The PDK used here is ASAP7 with modified .lib files: the timing, capacitance and power values were changed, while the .lef, .gds and wire RC files are unchanged. All results below are for the modified .lib, and differ from what the original PDK gives.

===== src/rtl/config_pkg.sv =====
// Shared definitions for the UART image runner: run-sequencer states and
// the 8N1 frame geometry used by the serializer.
package config_pkg;

  typedef enum logic [1:0] {
    IDLE,
    SEND,
    NEXT,
    DONE
  } run_state_e;

  localparam int FRAME_BITS = 10;  // start + 8 data + stop
  localparam int DATA_BITS  = 8;

endpackage


===== src/rtl/uart_tx.sv =====
// 8N1 UART serializer. It accepts a byte on valid_i && ready_o and drives
// the start bit in the following cycle. ready_o is also high during the last
// cycle of the stop bit, so a byte offered then continues the line with no
// idle gap.
module uart_tx
  import config_pkg::*;
#(
  parameter int CLKS_PER_BIT = 434
) (
  input  logic                 clk_i,
  input  logic                 rst_i,
  input  logic                 valid_i,
  input  logic [DATA_BITS-1:0] data_i,
  output logic                 ready_o,
  output logic                 tx_o
);

  localparam int              CW       = (CLKS_PER_BIT > 1) ? $clog2(CLKS_PER_BIT) : 1;
  localparam logic [CW-1:0]   CLK_LAST = CW'(CLKS_PER_BIT - 1);
  localparam logic [3:0]      BIT_LAST = 4'(FRAME_BITS - 1);

  logic                 active;
  logic [DATA_BITS:0]   shift_q;   // remaining data bits with the stop bit on top
  logic [CW-1:0]        clk_cnt;
  logic [3:0]           bit_cnt;
  logic                 last_cycle;

  assign last_cycle = active && (clk_cnt == CLK_LAST) && (bit_cnt == BIT_LAST);
  assign ready_o    = !active || last_cycle;

  // Bit timing and shifting; the line is a registered output so it never glitches.
  // NOTE: state is updated with non-blocking assignments so every register
  // samples the pre-edge values, regardless of statement order.
  always_ff @(posedge clk_i) begin
    if (rst_i) begin
      active  <= 1'b0;
      tx_o    <= 1'b1;
      shift_q <= '0;
      clk_cnt <= '0;
      bit_cnt <= '0;
    end else if (valid_i && ready_o) begin
      active  <= 1'b1;
      tx_o    <= 1'b0;
      shift_q <= {1'b1, data_i};
      clk_cnt <= '0;
      bit_cnt <= '0;
    end else if (active) begin
      if (clk_cnt == CLK_LAST) begin
        clk_cnt <= '0;
        if (bit_cnt == BIT_LAST) begin
          active <= 1'b0;
          tx_o   <= 1'b1;
        end else begin
          bit_cnt <= bit_cnt + 4'd1;
          tx_o    <= shift_q[0];
          shift_q <= {1'b1, shift_q[DATA_BITS:1]};
        end
      end else begin
        clk_cnt <= clk_cnt + CW'(1);
      end
    end
  end

endmodule


===== src/rtl/picorv_uart_runner.sv =====
// Byte-image runner: holds a small byte image and streams bytes 0..len-1 over
// a UART, repeated for a number of passes, with no gap between frames.
// Optional feature: define RUNNER_CHECKSUM_EN to add checksum_o, the modulo-256
// sum of every byte sent in the current/last run.
module picorv_uart_runner
  import config_pkg::*;
#(
  parameter int CLKS_PER_BIT = 434,
  parameter int MEM_BYTES    = 256
) (
  input  logic                         clk_i,
  input  logic                         rst_i,
  input  logic                         mem_we_i,
  input  logic [$clog2(MEM_BYTES)-1:0] mem_addr_i,
  input  logic [7:0]                   mem_wdata_i,
  input  logic [$clog2(MEM_BYTES):0]   len_i,
  input  logic [7:0]                   repeat_i,
  input  logic                         start_i,
  output logic                         busy_o,
  output logic                         done_o,
  output logic                         uart_tx_o
`ifdef RUNNER_CHECKSUM_EN
  ,
  output logic [7:0]                   checksum_o
`endif
);

  localparam int AW = $clog2(MEM_BYTES);
  localparam int LW = AW + 1;
  localparam int TW = LW + 8;  // wide enough for len * repeat

  logic [7:0]    mem [MEM_BYTES];
  run_state_e    state;
  logic [AW-1:0] idx;       // image address of the next byte to hand to the serializer
  logic [LW-1:0] len_q;
  logic [TW-1:0] left;      // bytes still to be handed over after the current one
  logic [LW-1:0] len_sat;
  logic          run_ok;
  logic [AW-1:0] rd_addr;
  logic [7:0]    tx_data;
  logic          tx_valid;
  logic          tx_ready;

  function automatic logic [AW-1:0] step_idx(input logic [AW-1:0] cur,
                                             input logic [LW-1:0] len);
    return ({1'b0, cur} == len - LW'(1)) ? '0 : cur + AW'(1);
  endfunction

  assign len_sat = (len_i > LW'(MEM_BYTES)) ? LW'(MEM_BYTES) : len_i;
  assign run_ok  = (len_i != '0) && (repeat_i != '0);
  assign rd_addr = (state == IDLE) ? '0 : idx;
  assign tx_data = mem[rd_addr];

  // Image write port; writes are locked out while a run is streaming.
  // NOTE: the image array has no reset so contents survive rst_i and the
  // array can map onto plain RAM.
  always_ff @(posedge clk_i) begin
    if (mem_we_i && !busy_o) begin
      mem[mem_addr_i] <= mem_wdata_i;
    end
  end

  // Offer a byte on run accept, and at the last stop-bit cycle while bytes remain.
  // NOTE: tx_valid gets a default before the case so no latch is inferred.
  always_comb begin
    tx_valid = 1'b0;
    case (state)
      IDLE:    tx_valid = start_i && run_ok;
      SEND:    tx_valid = tx_ready && (left != '0);
      default: tx_valid = 1'b0;
    endcase
  end

  // Run sequencer. NEXT overlaps the start bit of the byte just handed over,
  // so it never adds line time; the final byte goes straight to DONE.
  always_ff @(posedge clk_i) begin
    if (rst_i) begin
      state  <= IDLE;
      busy_o <= 1'b0;
      done_o <= 1'b0;
      idx    <= '0;
      len_q  <= '0;
      left   <= '0;
`ifdef RUNNER_CHECKSUM_EN
      checksum_o <= '0;
`endif
    end else begin
      done_o <= 1'b0;
      case (state)
        IDLE: begin
          if (start_i) begin
            if (run_ok) begin
              state  <= SEND;
              busy_o <= 1'b1;
              len_q  <= len_sat;
              left   <= TW'(len_sat) * TW'(repeat_i) - TW'(1);
              idx    <= step_idx('0, len_sat);
`ifdef RUNNER_CHECKSUM_EN
              checksum_o <= tx_data;
`endif
            end else begin
              state  <= DONE;
              done_o <= 1'b1;
`ifdef RUNNER_CHECKSUM_EN
              checksum_o <= '0;
`endif
            end
          end
        end
        SEND: begin
          if (tx_ready) begin
            if (left != '0) begin
              state <= NEXT;
              idx   <= step_idx(idx, len_q);
`ifdef RUNNER_CHECKSUM_EN
              checksum_o <= checksum_o + tx_data;
`endif
            end else begin
              state  <= DONE;
              busy_o <= 1'b0;
              done_o <= 1'b1;
            end
          end
        end
        NEXT: begin
          left  <= left - TW'(1);
          state <= SEND;
        end
        DONE: begin
          state <= IDLE;
        end
        default: state <= IDLE;
      endcase
    end
  end

  uart_tx #(
    .CLKS_PER_BIT(CLKS_PER_BIT)
  ) u_uart_tx (
    .clk_i  (clk_i),
    .rst_i  (rst_i),
    .valid_i(tx_valid),
    .data_i (tx_data),
    .ready_o(tx_ready),
    .tx_o   (uart_tx_o)
  );

endmodule


===== config.mk =====
export PLATFORM = asap7
export DESIGN_NAME = picorv_uart_runner
export DESIGN_NICKNAME = d
export VERILOG_FILES = /design/src/rtl/config_pkg.sv /design/src/rtl/uart_tx.sv /design/src/rtl/picorv_uart_runner.sv
export SDC_FILE = /design/constraint.sdc
export NUM_CORES = 2
export LEC_CHECK = 0
export ABC_AREA = 1
export ABC_CLOCK_PERIOD_IN_PS = 900
export BC_NLDM_LIB_FILES = /design/modified/asap7sc7p5t_AO_RVT_FF_nldm_211120.lib /design/modified/asap7sc7p5t_INVBUF_RVT_FF_nldm_220122.lib /design/modified/asap7sc7p5t_OA_RVT_FF_nldm_211120.lib /design/modified/asap7sc7p5t_SIMPLE_RVT_FF_nldm_211120.lib /design/modified/asap7sc7p5t_SEQ_RVT_FF_nldm_220123.lib
export BUFFER_PORTS_ARGS = -buffer_cell BUFx2_ASAP7_75t_R
export CAP_MARGIN = 10
export CORE_MARGIN = 1
export CORE_UTILIZATION = 65
export CORNER = BC
export CTS_BUF_LIST = BUFx2_ASAP7_75t_R BUFx4_ASAP7_75t_R BUFx8_ASAP7_75t_R
export DETAILED_ROUTE_END_ITERATION = 6
export PLACE_DENSITY = 0.93
export SLEW_MARGIN = 20
export SYNTH_ARGS = -nofsm -noshare
export SYNTH_HDL_FRONTEND = slang
export SYNTH_SLANG_ARGS = --single-unit

===== constraint.sdc =====
# times in ps, capacitances in fF
create_clock -name clk_i -period 900 [get_ports clk_i]
set_input_delay 90 -clock clk_i [delete_from_list [all_inputs] [get_ports clk_i]]
set_output_delay 90 -clock clk_i [all_outputs]
set_load 1 [all_outputs]

===== asap7_excerpts/config.mk =====
# Some lines of asap7/config.mk
# A value set with ?= is a default, which the design's own settings replace.
export DONT_USE_CELLS          = *x1p*_ASAP7* *xp*_ASAP7*
export DONT_USE_CELLS          += SDF* ICG*
export MIN_ROUTING_LAYER       ?= M2
export MIN_CLK_ROUTING_LAYER   ?= M4
export MAX_ROUTING_LAYER       ?= M7

===== asap7_excerpts/tech.lef =====
# Some lines of asap7/lef/asap7_tech_1x_201209.lef
LAYER M2
  TYPE ROUTING ;
  DIRECTION HORIZONTAL ;
  WIDTH 0.018 ;
  PITCH 0.045 0.036 ;
END M2
LAYER M3
  TYPE ROUTING ;
  DIRECTION VERTICAL ;
  PITCH 0.036 ;
  WIDTH 0.018 ;
END M3
LAYER M4
  TYPE ROUTING ;
  DIRECTION HORIZONTAL ;
  PITCH 0.048 ;
  WIDTH 0.024 ;
END M4
LAYER M5
  TYPE ROUTING ;
  DIRECTION VERTICAL ;
  PITCH 0.048 ;
  WIDTH 0.024 ;
END M5
LAYER M6
  TYPE ROUTING ;
  DIRECTION HORIZONTAL ;
  PITCH 0.064 ;
  WIDTH 0.032 ;
END M6
LAYER M7
  TYPE ROUTING ;
  DIRECTION VERTICAL ;
  PITCH 0.064 ;
  WIDTH 0.032 ;
  TYPE ROUTING ;
  DIRECTION VERTICAL ;
END M7
# Some lines of asap7/lef/asap7sc7p5t_28_R_1x_220121a.lef
SITE asap7sc7p5t
  CLASS CORE ;
  SIZE 0.054 BY 0.270 ;
END asap7sc7p5t

===== asap7_excerpts/setRC.tcl =====
# Some lines of asap7/setRC.tcl
# Resistance in kohm and capacitance in fF, per um of wire. Final timing uses extracted values instead.
set_layer_rc -layer M2 -resistance 4.62311E-02 -capacitance 1.84542E-01
set_layer_rc -layer M3 -resistance 3.63251E-02 -capacitance 1.53955E-01
set_layer_rc -layer M4 -resistance 2.03083E-02 -capacitance 1.89434E-01
set_layer_rc -layer M5 -resistance 1.93005E-02 -capacitance 1.71593E-01
set_layer_rc -layer M6 -resistance 1.18619E-02 -capacitance 1.76146E-01
set_layer_rc -layer M7 -resistance 1.25311E-02 -capacitance 1.47030E-01
set_wire_rc -signal -resistance 3.23151E-02 -capacitance 1.73323E-01
set_wire_rc -clock -resistance 5.13971E-02 -capacitance 1.44549E-01

===== asap7_excerpts/modified/cells.lib =====
/* modified .lib: these are not the original PDK's values */
/* An excerpt, not the whole library; the values are the modified ones that the flow read. It holds,
   for a selection of cell families, the type with the most total area after synthesis. It also
   covers part of the worst setup path after synthesis. Some of that path's arcs have their delay
   table, with only the index points near the path's slews and loads. Of an arc's conditions, only
   those that set its delay on the path are kept. Further tables are examples, with their first few
   index points only. Units and nominal conditions, the same in each file, are given once.
   Everything else is left out. */
/* /design/modified/asap7sc7p5t_AO_RVT_FF_nldm_211120.lib (modified) */
library (asap7sc7p5t_AO_RVT_FF_nldm_211120) {
  delay_model : table_lookup;
  capacitive_load_unit (1,ff);
  leakage_power_unit : "1pW";
  time_unit : "1ps";
  voltage_unit : "1V";
  nom_voltage : 0.77;
  lu_table_template (delay_template_7x7_x1) {
    variable_1 : input_net_transition;
    variable_2 : total_output_net_capacitance;
  }
  cell (AO21x1_ASAP7_75t_R) {
    area : 0.08748;
    leakage_power () {
      value : 132.044;
    }
    pin (Y) {
      direction : output;
      function : "(A1 * A2) + (B)";
    }
    pin (A1) {
      direction : input;
      capacitance : 0.76881;
    }
    pin (A2) {
      direction : input;
      capacitance : 0.786375;
    }
    pin (B) {
      direction : input;
      capacitance : 0.786734;
    }
  }
  cell (AO22x1_ASAP7_75t_R) {
    area : 0.13122;
    pin (Y) {
      direction : output;
      function : "(A1 * A2) + (B1 * B2)";
      timing () {
        related_pin : "B1";
        timing_sense : positive_unate;
        timing_type : combinational;
        when : "(!A1 * A2 * B2)";
        cell_fall (delay_template_7x7_x1) {
          index_1 ("10, 20");
          index_2 ("1.44, 2.88");
          values ( \
            "29.9007, 35.4258", \
            "34.2292, 39.6779" \
          );
        }
      }
    }
    pin (A1) {
      direction : input;
      capacitance : 0.51475;
    }
    pin (A2) {
      direction : input;
      capacitance : 0.559355;
    }
    pin (B1) {
      direction : input;
      capacitance : 0.544963;
    }
    pin (B2) {
      direction : input;
      capacitance : 0.578;
    }
  }
}
/* /design/modified/asap7sc7p5t_INVBUF_RVT_FF_nldm_220122.lib (modified) */
library (asap7sc7p5t_INVBUF_RVT_FF_nldm_211120) {
  lu_table_template (delay_template_7x7_x1) {
    variable_1 : input_net_transition;
    variable_2 : total_output_net_capacitance;
  }
  cell (BUFx2_ASAP7_75t_R) {
    area : 0.0729;
    leakage_power () {
      value : 198.311;
    }
    pin (Y) {
      direction : output;
      function : "A";
      timing () {
        related_pin : "A";
        timing_sense : positive_unate;
        timing_type : combinational;
        cell_rise (delay_template_7x7_x1) {
          index_1 ("20, 40, 80, 160");
          index_2 ("5.76, 11.52, 23.04");
          values ( \
            "31.2462, 41.5637, 61.8615", \
            "36.2966, 46.7125, 67.0192", \
            "42.9646, 53.3033, 73.7336", \
            "51.6136, 61.9444, 82.2394" \
          );
        }
      }
    }
    pin (A) {
      direction : input;
      capacitance : 0.813629;
    }
  }
  cell (INVx1_ASAP7_75t_R) {
    area : 0.04374;
    leakage_power () {
      value : 46.9673;
    }
    pin (Y) {
      direction : output;
      function : "!A";
      timing () {
        related_pin : "A";
        timing_sense : negative_unate;
        timing_type : combinational;
        cell_rise (delay_template_7x7_x1) {
          index_1 ("5, 10, 20, 40, 80");
          index_2 ("0.72, 1.44, 2.88, 5.76");
          values ( \
            "5.3025, 7.31871, 11.2668, 19.0538", \
            "6.81146, 9.03558, 12.9658, 20.7934", \
            "8.94693, 11.9012, 16.5565, 24.3882", \
            "11.9301, 15.8478, 22.0839, 31.5269", \
            "16.0349, 21.4139, 29.7268, 42.4394" \
          );
        }
      }
    }
    pin (A) {
      direction : input;
      capacitance : 0.929854;
    }
  }
}
/* /design/modified/asap7sc7p5t_OA_RVT_FF_nldm_211120.lib (modified) */
library (asap7sc7p5t_OA_RVT_FF_nldm_211120) {
  lu_table_template (delay_template_7x7_x1) {
    variable_1 : input_net_transition;
    variable_2 : total_output_net_capacitance;
  }
  power_lut_template (power_template_7x7_x1) {
    variable_1 : input_transition_time;
    variable_2 : total_output_net_capacitance;
  }
  cell (OA21x2_ASAP7_75t_R) {
    area : 0.10206;
    leakage_power () {
      value : 188.245;
    }
    pin (Y) {
      direction : output;
      function : "(A1 * B) + (A2 * B)";
      internal_power () {
        related_pin : "B";
        when : "(!A1 * A2)";
        rise_power (power_template_7x7_x1) {
          index_1 ("5, 10");
          index_2 ("1.44, 2.88, 5.76");
          values ( \
            "0.422301, 0.441844, 0.463622", \
            "0.410826, 0.429072, 0.452007" \
          );
        }
      }
    }
    pin (A1) {
      direction : input;
      capacitance : 0.667826;
    }
    pin (A2) {
      direction : input;
      capacitance : 0.700369;
    }
    pin (B) {
      direction : input;
      capacitance : 0.687227;
    }
  }
  cell (OAI21x1_ASAP7_75t_R) {
    area : 0.11664;
    pin (Y) {
      direction : output;
      function : "(!A1 * !A2) + (!B)";
      timing () {
        related_pin : "A2";
        timing_sense : negative_unate;
        timing_type : combinational;
        cell_rise (delay_template_7x7_x1) {
          index_1 ("5, 10, 20");
          index_2 ("1.44, 2.88, 5.76");
          values ( \
            "7.98034, 11.083, 17.2418", \
            "8.98926, 12.1057, 18.2734", \
            "10.7502, 14.1194, 20.3173" \
          );
        }
      }
    }
    pin (A1) {
      direction : input;
      capacitance : 1.33835;
    }
    pin (A2) {
      direction : input;
      capacitance : 1.16523;
    }
    pin (B) {
      direction : input;
      capacitance : 1.4892;
    }
  }
}
/* /design/modified/asap7sc7p5t_SIMPLE_RVT_FF_nldm_211120.lib (modified) */
library (asap7sc7p5t_SIMPLE_RVT_FF_nldm_250407) {
  lu_table_template (delay_template_7x7) {
    variable_1 : input_net_transition;
    variable_2 : total_output_net_capacitance;
  }
  power_lut_template (power_template_7x7) {
    variable_1 : input_transition_time;
    variable_2 : total_output_net_capacitance;
  }
  cell (AND3x1_ASAP7_75t_R) {
    area : 0.08748;
    cell_leakage_power : 112.199;
    leakage_power () {
      value : 112.199;
    }
    pin (Y) {
      direction : output;
      function : "(A * B * C)";
      timing () {
        related_pin : "A";
        timing_sense : positive_unate;
        timing_type : combinational;
        cell_rise (delay_template_7x7) {
          index_1 ("40, 80, 160");
          index_2 ("1.44, 2.88");
          values ( \
            "26.4088, 31.0722", \
            "31.3677, 35.9818", \
            "38.4391, 43.1452" \
          );
        }
      }
    }
    pin (A) {
      direction : input;
      capacitance : 0.966917;
    }
    pin (B) {
      direction : input;
      capacitance : 0.906422;
    }
    pin (C) {
      direction : input;
      capacitance : 0.955217;
    }
  }
  cell (FAx1_ASAP7_75t_R) {
    area : 0.20412;
    cell_leakage_power : 221.054;
    leakage_power () {
      value : 221.054;
    }
    pin (CON) {
      direction : output;
      function : "(!A * !B) + (!A * !CI) + (!B * !CI)";
    }
    pin (SN) {
      direction : output;
      function : "(A * B * !CI) + (A * !B * CI) + (!A * B * CI) + (!A * !B * !CI)";
    }
    pin (A) {
      direction : input;
      capacitance : 2.34977;
    }
    pin (B) {
      direction : input;
      capacitance : 2.57828;
    }
    pin (CI) {
      direction : input;
      capacitance : 1.89898;
    }
  }
  cell (MAJx2_ASAP7_75t_R) {
    area : 0.13122;
    pin (Y) {
      direction : output;
      function : "(A * B) + (A * C) + (B * C)";
      timing () {
        related_pin : "A";
        timing_sense : positive_unate;
        timing_type : combinational;
        when : "(!B * C)";
        cell_rise (delay_template_7x7) {
          index_1 ("5, 10, 20, 40");
          index_2 ("1.44, 2.88, 5.76");
          values ( \
            "17.7505, 20.4968, 25.1948", \
            "19.2933, 22.0353, 26.7219", \
            "22.345, 25.0789, 29.7545", \
            "26.7379, 29.4988, 34.2528" \
          );
        }
      }
    }
    pin (A) {
      direction : input;
      capacitance : 0.759102;
    }
    pin (B) {
      direction : input;
      capacitance : 1.4383;
    }
    pin (C) {
      direction : input;
      capacitance : 1.23862;
    }
  }
  cell (NAND2x1_ASAP7_75t_R) {
    area : 0.08748;
    cell_leakage_power : 102.232;
    leakage_power () {
      value : 102.232;
    }
    pin (Y) {
      direction : output;
      function : "(!A) + (!B)";
      timing () {
        related_pin : "B";
        timing_sense : negative_unate;
        timing_type : combinational;
        cell_rise (delay_template_7x7) {
          index_1 ("5, 10");
          index_2 ("0.72, 1.44, 2.88, 5.76");
          values ( \
            "8.78375, 11.72, 17.3109, 28.1473", \
            "11.0035, 13.9821, 19.5852, 30.4976" \
          );
        }
      }
      internal_power () {
        related_pin : "B";
        rise_power (power_template_7x7) {
          index_1 ("5, 10, 20");
          index_2 ("0.72, 1.44");
          values ( \
            "0.517984, 0.566324", \
            "0.472432, 0.514372", \
            "0.456328, 0.481418" \
          );
        }
      }
    }
    pin (A) {
      direction : input;
      capacitance : 1.31636;
    }
    pin (B) {
      direction : input;
      capacitance : 1.31827;
    }
  }
  cell (NOR2x1_ASAP7_75t_R) {
    area : 0.08748;
    cell_leakage_power : 100.462;
    leakage_power () {
      value : 100.462;
    }
    pin (Y) {
      direction : output;
      function : "(!A * !B)";
      timing () {
        related_pin : "A";
        timing_sense : negative_unate;
        timing_type : combinational;
        cell_rise (delay_template_7x7) {
          index_1 ("5, 10, 20");
          index_2 ("0.72, 1.44, 2.88");
          values ( \
            "10.228, 13.0756, 18.6453", \
            "12.0652, 15.0037, 20.6012", \
            "14.432, 17.9356, 24.1553" \
          );
        }
      }
    }
    pin (A) {
      direction : input;
      capacitance : 1.20928;
    }
    pin (B) {
      direction : input;
      capacitance : 1.22565;
    }
  }
  cell (OR2x2_ASAP7_75t_R) {
    area : 0.08748;
    cell_leakage_power : 244.57;
    leakage_power () {
      value : 244.57;
    }
    pin (Y) {
      direction : output;
      function : "(A) + (B)";
      timing () {
        related_pin : "B";
        timing_sense : positive_unate;
        timing_type : combinational;
        cell_fall (delay_template_7x7) {
          index_1 ("10, 20, 40");
          index_2 ("1.44, 2.88");
          values ( \
            "18.9558, 21.579", \
            "22.197, 24.8056", \
            "27.1307, 29.8344" \
          );
        }
      }
    }
    pin (A) {
      direction : input;
      capacitance : 0.643013;
    }
    pin (B) {
      direction : input;
      capacitance : 0.640687;
    }
  }
  cell (XOR2x2_ASAP7_75t_R) {
    area : 0.16038;
    cell_leakage_power : 358.024;
    leakage_power () {
      value : 358.024;
    }
    pin (Y) {
      direction : output;
      function : "(A * !B) + (!A * B)";
      timing () {
        related_pin : "B";
        timing_sense : non_unate;
        timing_type : combinational;
        cell_rise (delay_template_7x7) {
          index_1 ("40, 80");
          index_2 ("1.44, 2.88, 5.76");
          values ( \
            "36.7148, 39.6399, 44.6414", \
            "43.9456, 46.8746, 51.8856" \
          );
        }
      }
    }
    pin (A) {
      direction : input;
      capacitance : 1.21491;
    }
    pin (B) {
      direction : input;
      capacitance : 1.31972;
    }
  }
}
/* /design/modified/asap7sc7p5t_SEQ_RVT_FF_nldm_220123.lib (modified) */
library (asap7sc7p5t_SEQ_RVT_FF_nldm_220123) {
  lu_table_template (delay_template_7x7) {
    variable_1 : input_net_transition;
    variable_2 : total_output_net_capacitance;
  }
  power_lut_template (passive_power_template_7x1) {
    variable_1 : input_transition_time;
  }
  cell (DFFHQNx1_ASAP7_75t_R) {
    area : 0.2916;
    leakage_power () {
      value : 305.917;
    }
    pin (QN) {
      direction : output;
      function : "IQN";
      timing () {
        related_pin : "CLK";
        timing_sense : non_unate;
        timing_type : rising_edge;
        cell_rise (delay_template_7x7) {
          index_1 ("5, 10, 20");
          index_2 ("0.72, 1.44, 2.88");
          values ( \
            "43.2063, 47.4703, 54.4421", \
            "45.2196, 49.4327, 56.4124", \
            "48.5014, 52.768, 59.7385" \
          );
        }
      }
    }
    pin (CLK) {
      direction : input;
      capacitance : 0.762135;
      internal_power () {
        when : "(!D * !QN)";
        fall_power (passive_power_template_7x1) {
          index_1 ("5, 10, 20");
          values ( \
            "0.992716, 0.984703, 0.977571" \
          );
        }
      }
    }
    pin (D) {
      direction : input;
      capacitance : 0.907171;
    }
    ff (IQN,IQNN) {
      clocked_on : "CLK";
      next_state : "!D";
    }
  }
}

The following results are with the modified .lib, not the original.
Use of the excerpt's cells after synthesis
{ "synth_cell_usage": {"columns": ["lib_cell", "count", "area_um2"], "rows": [
  ["DFFHQNx1", 2110, 615.276],
  ["NAND2x1", 1927, 168.574],
  ["OA21x2", 1492, 152.274],
  ["AO21x1", 1710, 149.591],
  ["BUFx2", 958, 69.838],
  ["AND3x1", 789, 69.022],
  ["OAI21x1", 460, 53.654],
  ["AO22x1", 366, 48.027],
  ["INVx1", 818, 35.779],
  ["NOR2x1", 262, 22.920],
  ["FAx1", 36, 7.348],
  ["XOR2x2", 42, 6.736],
  ["OR2x2", 14, 1.225],
  ["MAJx2", 4, 0.525],
  ["types not in the excerpt (25)", 974, 115.459],
  ["total", 11962, 1516.247]
]} }

Slew, load and delay along the worst setup path after synthesis
OpenSTA, ideal clock, no wires.
{ "synth_launch": {"path_type": "input port to flip-flop", "port_arrival_ps": 90.0} }
{ "synth_arcs": {"columns": ["lib_cell", "pins", "edge_in_out", "input_slew_ps", "fanout", "output_load_fF", "cell_delay_ps"], "rows": [
  ["INVx1", "A to Y", "fall to rise", 0.0, 6, 5.55, 16.7],
  ["BUFx3", "A to Y", "rise to rise", 35.3, 10, 9.41, 35.4],
  ["BUFx2", "A to Y", "rise to rise", 29.7, 10, 9.50, 40.4],
  ["BUFx2", "A to Y", "rise to rise", 41.6, 10, 8.09, 40.8],
  ["BUFx2", "A to Y", "rise to rise", 36.5, 10, 9.88, 42.9],
  ["AND3x1", "A to Y", "rise to rise", 43.2, 1, 2.57, 30.5],
  ["FAx1", "B to SN", "rise to fall", 20.8, 2, 2.24, 52.8],
  ["XOR2x2", "B to Y", "fall to rise", 41.7, 1, 2.35, 38.9],
  ["FAx1", "A to SN", "rise to fall", 13.9, 2, 2.49, 54.4],
  ["XOR2x2", "A to Y", "fall to rise", 44.4, 1, 2.57, 38.2],
  ["FAx1", "B to CON", "rise to fall", 14.6, 3, 2.11, 22.0],
  ["INVx1", "A to Y", "fall to rise", 33.4, 1, 2.35, 18.2],
  ["(+3 left out)", null, null, null, null, null, null],
  ["AO22x1", "B1 to Y", "fall to fall", 11.2, 2, 1.85, 32.0],
  ["OR2x2", "B to Y", "fall to fall", 19.5, 1, 1.32, 21.8],
  ["NAND2x1", "B to Y", "fall to rise", 8.4, 2, 2.17, 16.1],
  ["INVx1", "A to Y", "rise to fall", 25.9, 1, 1.17, 10.2],
  ["OAI21x1", "A2 to Y", "fall to rise", 12.2, 2, 1.88, 10.4],
  ["MAJx2", "A to Y", "rise to rise", 15.5, 1, 0.93, 20.0],
  ["INVx1", "A to Y", "rise to fall", 8.8, 1, 1.17, 7.0],
  ["OAI21x1", "A2 to Y", "fall to rise", 8.4, 2, 2.51, 11.0],
  ["OAI21x1", "A2 to Y", "rise to fall", 17.7, 1, 1.54, 8.4],
  ["AOI21x1", "B to Y", "fall to rise", 16.3, 1, 1.16, 16.5],
  ["OAI21x1", "A2 to Y", "rise to fall", 20.1, 1, 0.93, 7.5],
  ["INVx1", "A to Y", "fall to rise", 11.4, 1, 0.91, 7.7]
]} }
{ "synth_path_end": {"arrival_time_ps": 735.9, "required_ps": 880.4, "path_slack_ps": 144.5} }

The following results are with the modified .lib, not the original.
==> flow_summary.yaml <==
setup_path:
  crit_path_buf_inv_count: 4
  critPathSlowestCell: "DFFHQNx3"
  crit_required_ps: 1032
  cp_startpoint_kind: "flop"
  cp_cell_sequence: "NOR2x2, BUFx6f, BUFx6f, BUFx3, NAND2x1, AO32x1, NOR2x1, OA221x2, NOR2x1, NOR2x1, OAI22x1, NOR2x1, OAI21x1, INVx2"
  crit_type: "flop to flop"
  critPathCaptureType: "flop"
  path_delay_family: "simple AND/OR/NAND/NOR gates"
  longest_individual_stage_delay_on_the_worst_path_ps: 128
  arr_time_crit_path_ps: 786
  timing.critical_path.mode_cell: "NOR2x1"
  cp_max_fo: 52
floorplanning:
  initial_core_utilization: 0.654
  io_pins: 40
  row_count: 178
  die_height_um: 50.3
  die_width_um: 50.3
  floorplan.core_area_um2: 2320
  die_area_um2: 2530
synth:
  synthXorXnorAreaFrac: 0.00613
  ys_seq_elements: 2110
  synth_cell_type_count: 39
  postSynthNetCount: 12035
  synth_simple_gate_area_share: 0.190
  mappedNetlistArea_um2: 1520
  async_set_or_reset_register_ratio_after_synthesis: 0
  cell_type_with_the_highest_aggregate_area_in_the_netlist: "DFFHQNx1"
  synth.top_cell.area_share: 0.406
  mean_post_synth_cell_area_um2: 0.127
  postSynthCellCount: 11962
  synthAdderAreaFrac: 0.00519
  synth_ff_type: "DFFHQNx1"
  synth.top_cells.by_area: "DFFHQNx1 (41%), NAND2x1 (11%), OA21x2 (10%), AO21x1 (9.9%), BUFx2 (4.6%)"
  synth_compound_area_frac: 0.314
  synth_comb_area_leader: "compound AO/OA/AOI/OAI gates"
  synth-seq-area-share: 0.406
  total_of_warnings_raised_by_yosys: 1
clock_network:
  number_of_buffers_created_by_cts: 207
  cts.repair_timing.setup_buffer_count: 0
  tritoncts_clock_tree: "built"
  cts.root.buffer_cell: "BUFx8"
  cts.clk_slew.worst_paths_ps: 20
  clock_sink_count: 2110
  clock_latency_reported_for_the_late_side_of_the_worst_skew_pair_ps: 139
  cts-resized-gates: 0
  cts_htree_levels: 4
  cts.path.max_buffers: 3
final_layout:
  finalInstanceArea_um2: 1530
  fin_cells: 11901
  layout.filler_cells: 10080
  post_route_cells_drive_above_1_share: 0.225
  final_cell_mix: "DFFHQNx1 (2109), NAND2x1 (1927), AO21x1 (1707)"
  n_antenna_cell: 0
  sequential_cell_area_um2: 615
  finish.net_count: 11374
  multi_input_area_um2: 782
  flow.area_growth_from_synthesis_pct: 0.577
  final_common_cell: "DFFHQNx1"
worst_hold_path:
  timing.hold.worst.class: "primary input to flop"
timing:
  slew-limit-headroom: 0.104
  fin_crit_sh: 0.727
  tns_ps: 0
  worst_pin_slew_ps: 287
  hold_viol_final: 0
  fmax_ghz: 1.53
  fin_ws_ps: 246
  fin_skew_ps: 12.8
  finalSetupViolCount: 0
  rsz0062_at_grt: "no"
  period_minus_slack_ps: 654
  timing_max_transition_violations_final: 0
  fin_hold_ws_ps: 16.7
placement:
  place_congestion: 0.616
  postPlaceCellArea_um2: 1470
  dp.final_hpwl_mm: 21.1
  total_of_buffers_placed_on_input_and_output_ports: 39
  place.detailed.instances: 11513
  pre_cts_slack_ps: 134
grt:
  total_grt_usage: 0.158
  grt_pass1_vias: 96277
  grt_pass1_wl_mm: 52.4
  pin_count_of_the_biggest_net_entering_global_routing: 111
  grt-ovfl-total: 0
routing:
  finalWirelength_mm: 34.6
  drt-m2-wl_mm: 10.4
  route.m3.wl_mm: 17.1
  detail-route-antenna-nets: 0
  drt-vias-per-instance: 9.02
  dr_vias: 107358
  detailroute.wirelength.m4_mm: 5.98
  route.detailed.wl_per_inst_um: 2.90
  drt_iter0_drc: 2562
  firstDrtPassIters: 4
  drt_drc_violations_left: 0
run_status:
  outcome: "finished, final reports clean"
run:
  drv.max_cap_violation_count: 0
pwr:
  static_leakage_power_nw: 1850
  ir_worst_vdd_v: 0.00285
  p_per_area_nw_per_um2: 6960
layer usage:
metal,track usage,share of wire,vias to the layer above
M1,-,-,38981
M2,0.360,0.30,57730
M3,0.328,0.49,9773
M4,0.0469,0.17,851
M5,0.0339,0.031,23
M6,0.000361,0.00058,0
M7,0,0,-
cell type report:
class,instances,share of cell area
multi-input cells,7935,0.513
flip-flops and latches,2110,0.403
clock buffers,338,0.0340
inverters,824,0.0238
repair buffers,223,0.0162
well taps,446,0.00853
clock inverters,25,0.00135
cell usage after synthesis (4+ instances only):
master / instances
DFFHQNx1: 2110
NAND2x1: 1927
AO21x1: 1710
OA21x2: 1492
BUFx2: 958
INVx1: 818
AND3x1: 789
OAI21x1: 460
AO22x1: 366
NOR2x1: 262
AND2x2: 256
AOI21x1: 228
BUFx3: 104
AO32x1: 100
OA221x2: 69
OA211x2: 65
OAI22x1: 49
XOR2x2: 42
FAx1: 36
XNOR2x2: 16
BUFx6f: 15
OR2x2: 14
AND4x1: 13
AOI221x1: 9
BUFx4f: 9
NOR2x2: 7
BUFx12f: 6
INVx2: 6
AND5x1: 5
AO221x1: 4
MAJx2: 4
OR4x1: 4
timing repair:
item / in CTS / in global routing
hold endpoints to repair: 173 / 13
endpoints found under the setup margin: 0 / 0
hold buffers: 15 / 2
through the flow:
step	power, mW	util
after floorplan	7.33	-
after global placement	7.49	0.633
after detailed placement	7.51	0.633
after CTS	10.6	0.657
after global routing	10.8	0.658
final	10.6	0.658
state kept, by name, summed over array words and instances (netlist names), 2 cells and up:
name               flops
mem                 2048
left                  17
len_q                  9
u_uart_tx.clk_cnt      9
u_uart_tx.shift_q      9
idx                    8
u_uart_tx.bit_cnt      4
state                  2
worst reg2reg max path, stage by stage (launching register included):
cell and delay, ps:
DFFHQNx3 128, NOR2x2 127, BUFx6f 76, BUFx6f 70, BUFx3 55, NAND2x1 20, AO32x1 33, NOR2x1 24
OA221x2 24, NOR2x1 17, NOR2x1 26, OAI22x1 14, NOR2x1 15, OAI21x1 15, INVx2 7
path summary, 6_finish.rpt:
path | depth (start not counted) | to | slack [ps] | startpoint
worst min register to register | 1 | mem[163][1] | 42 | mem[163][1]
worst max register to register | 14 | u_uart_tx.shift_q[1] | 246 | idx[0]
worst min-delay path | 5 | len_q[7] | 17 | len_i[7]
worst max-delay path | 14 | u_uart_tx.shift_q[1] | 246 | idx[0]
cells by family (layout without fill, tap and decap cells):
family | Yosys count | in the layout
xor gates and xnor gates | 58 | 58
adders and majority gates | 40 | 40
AOI/OAI and AO/OA | 4556 | 4556
buffers and inverters | 1917 | 1410
and+or+nand+nor | 3281 | 3281
DFF | 2110 | 2110
power by group:
group	total (mW)	leakage [nW]	internal, mW	switching (mW)
Combinational	2.08	1160	1.12	0.959
Sequential	5.27	587	5.14	0.135
Clock	3.27	102	1.60	1.67
Total	10.6	1850	7.85	2.76
No activity file was read; power rests on OpenSTA's default activity.
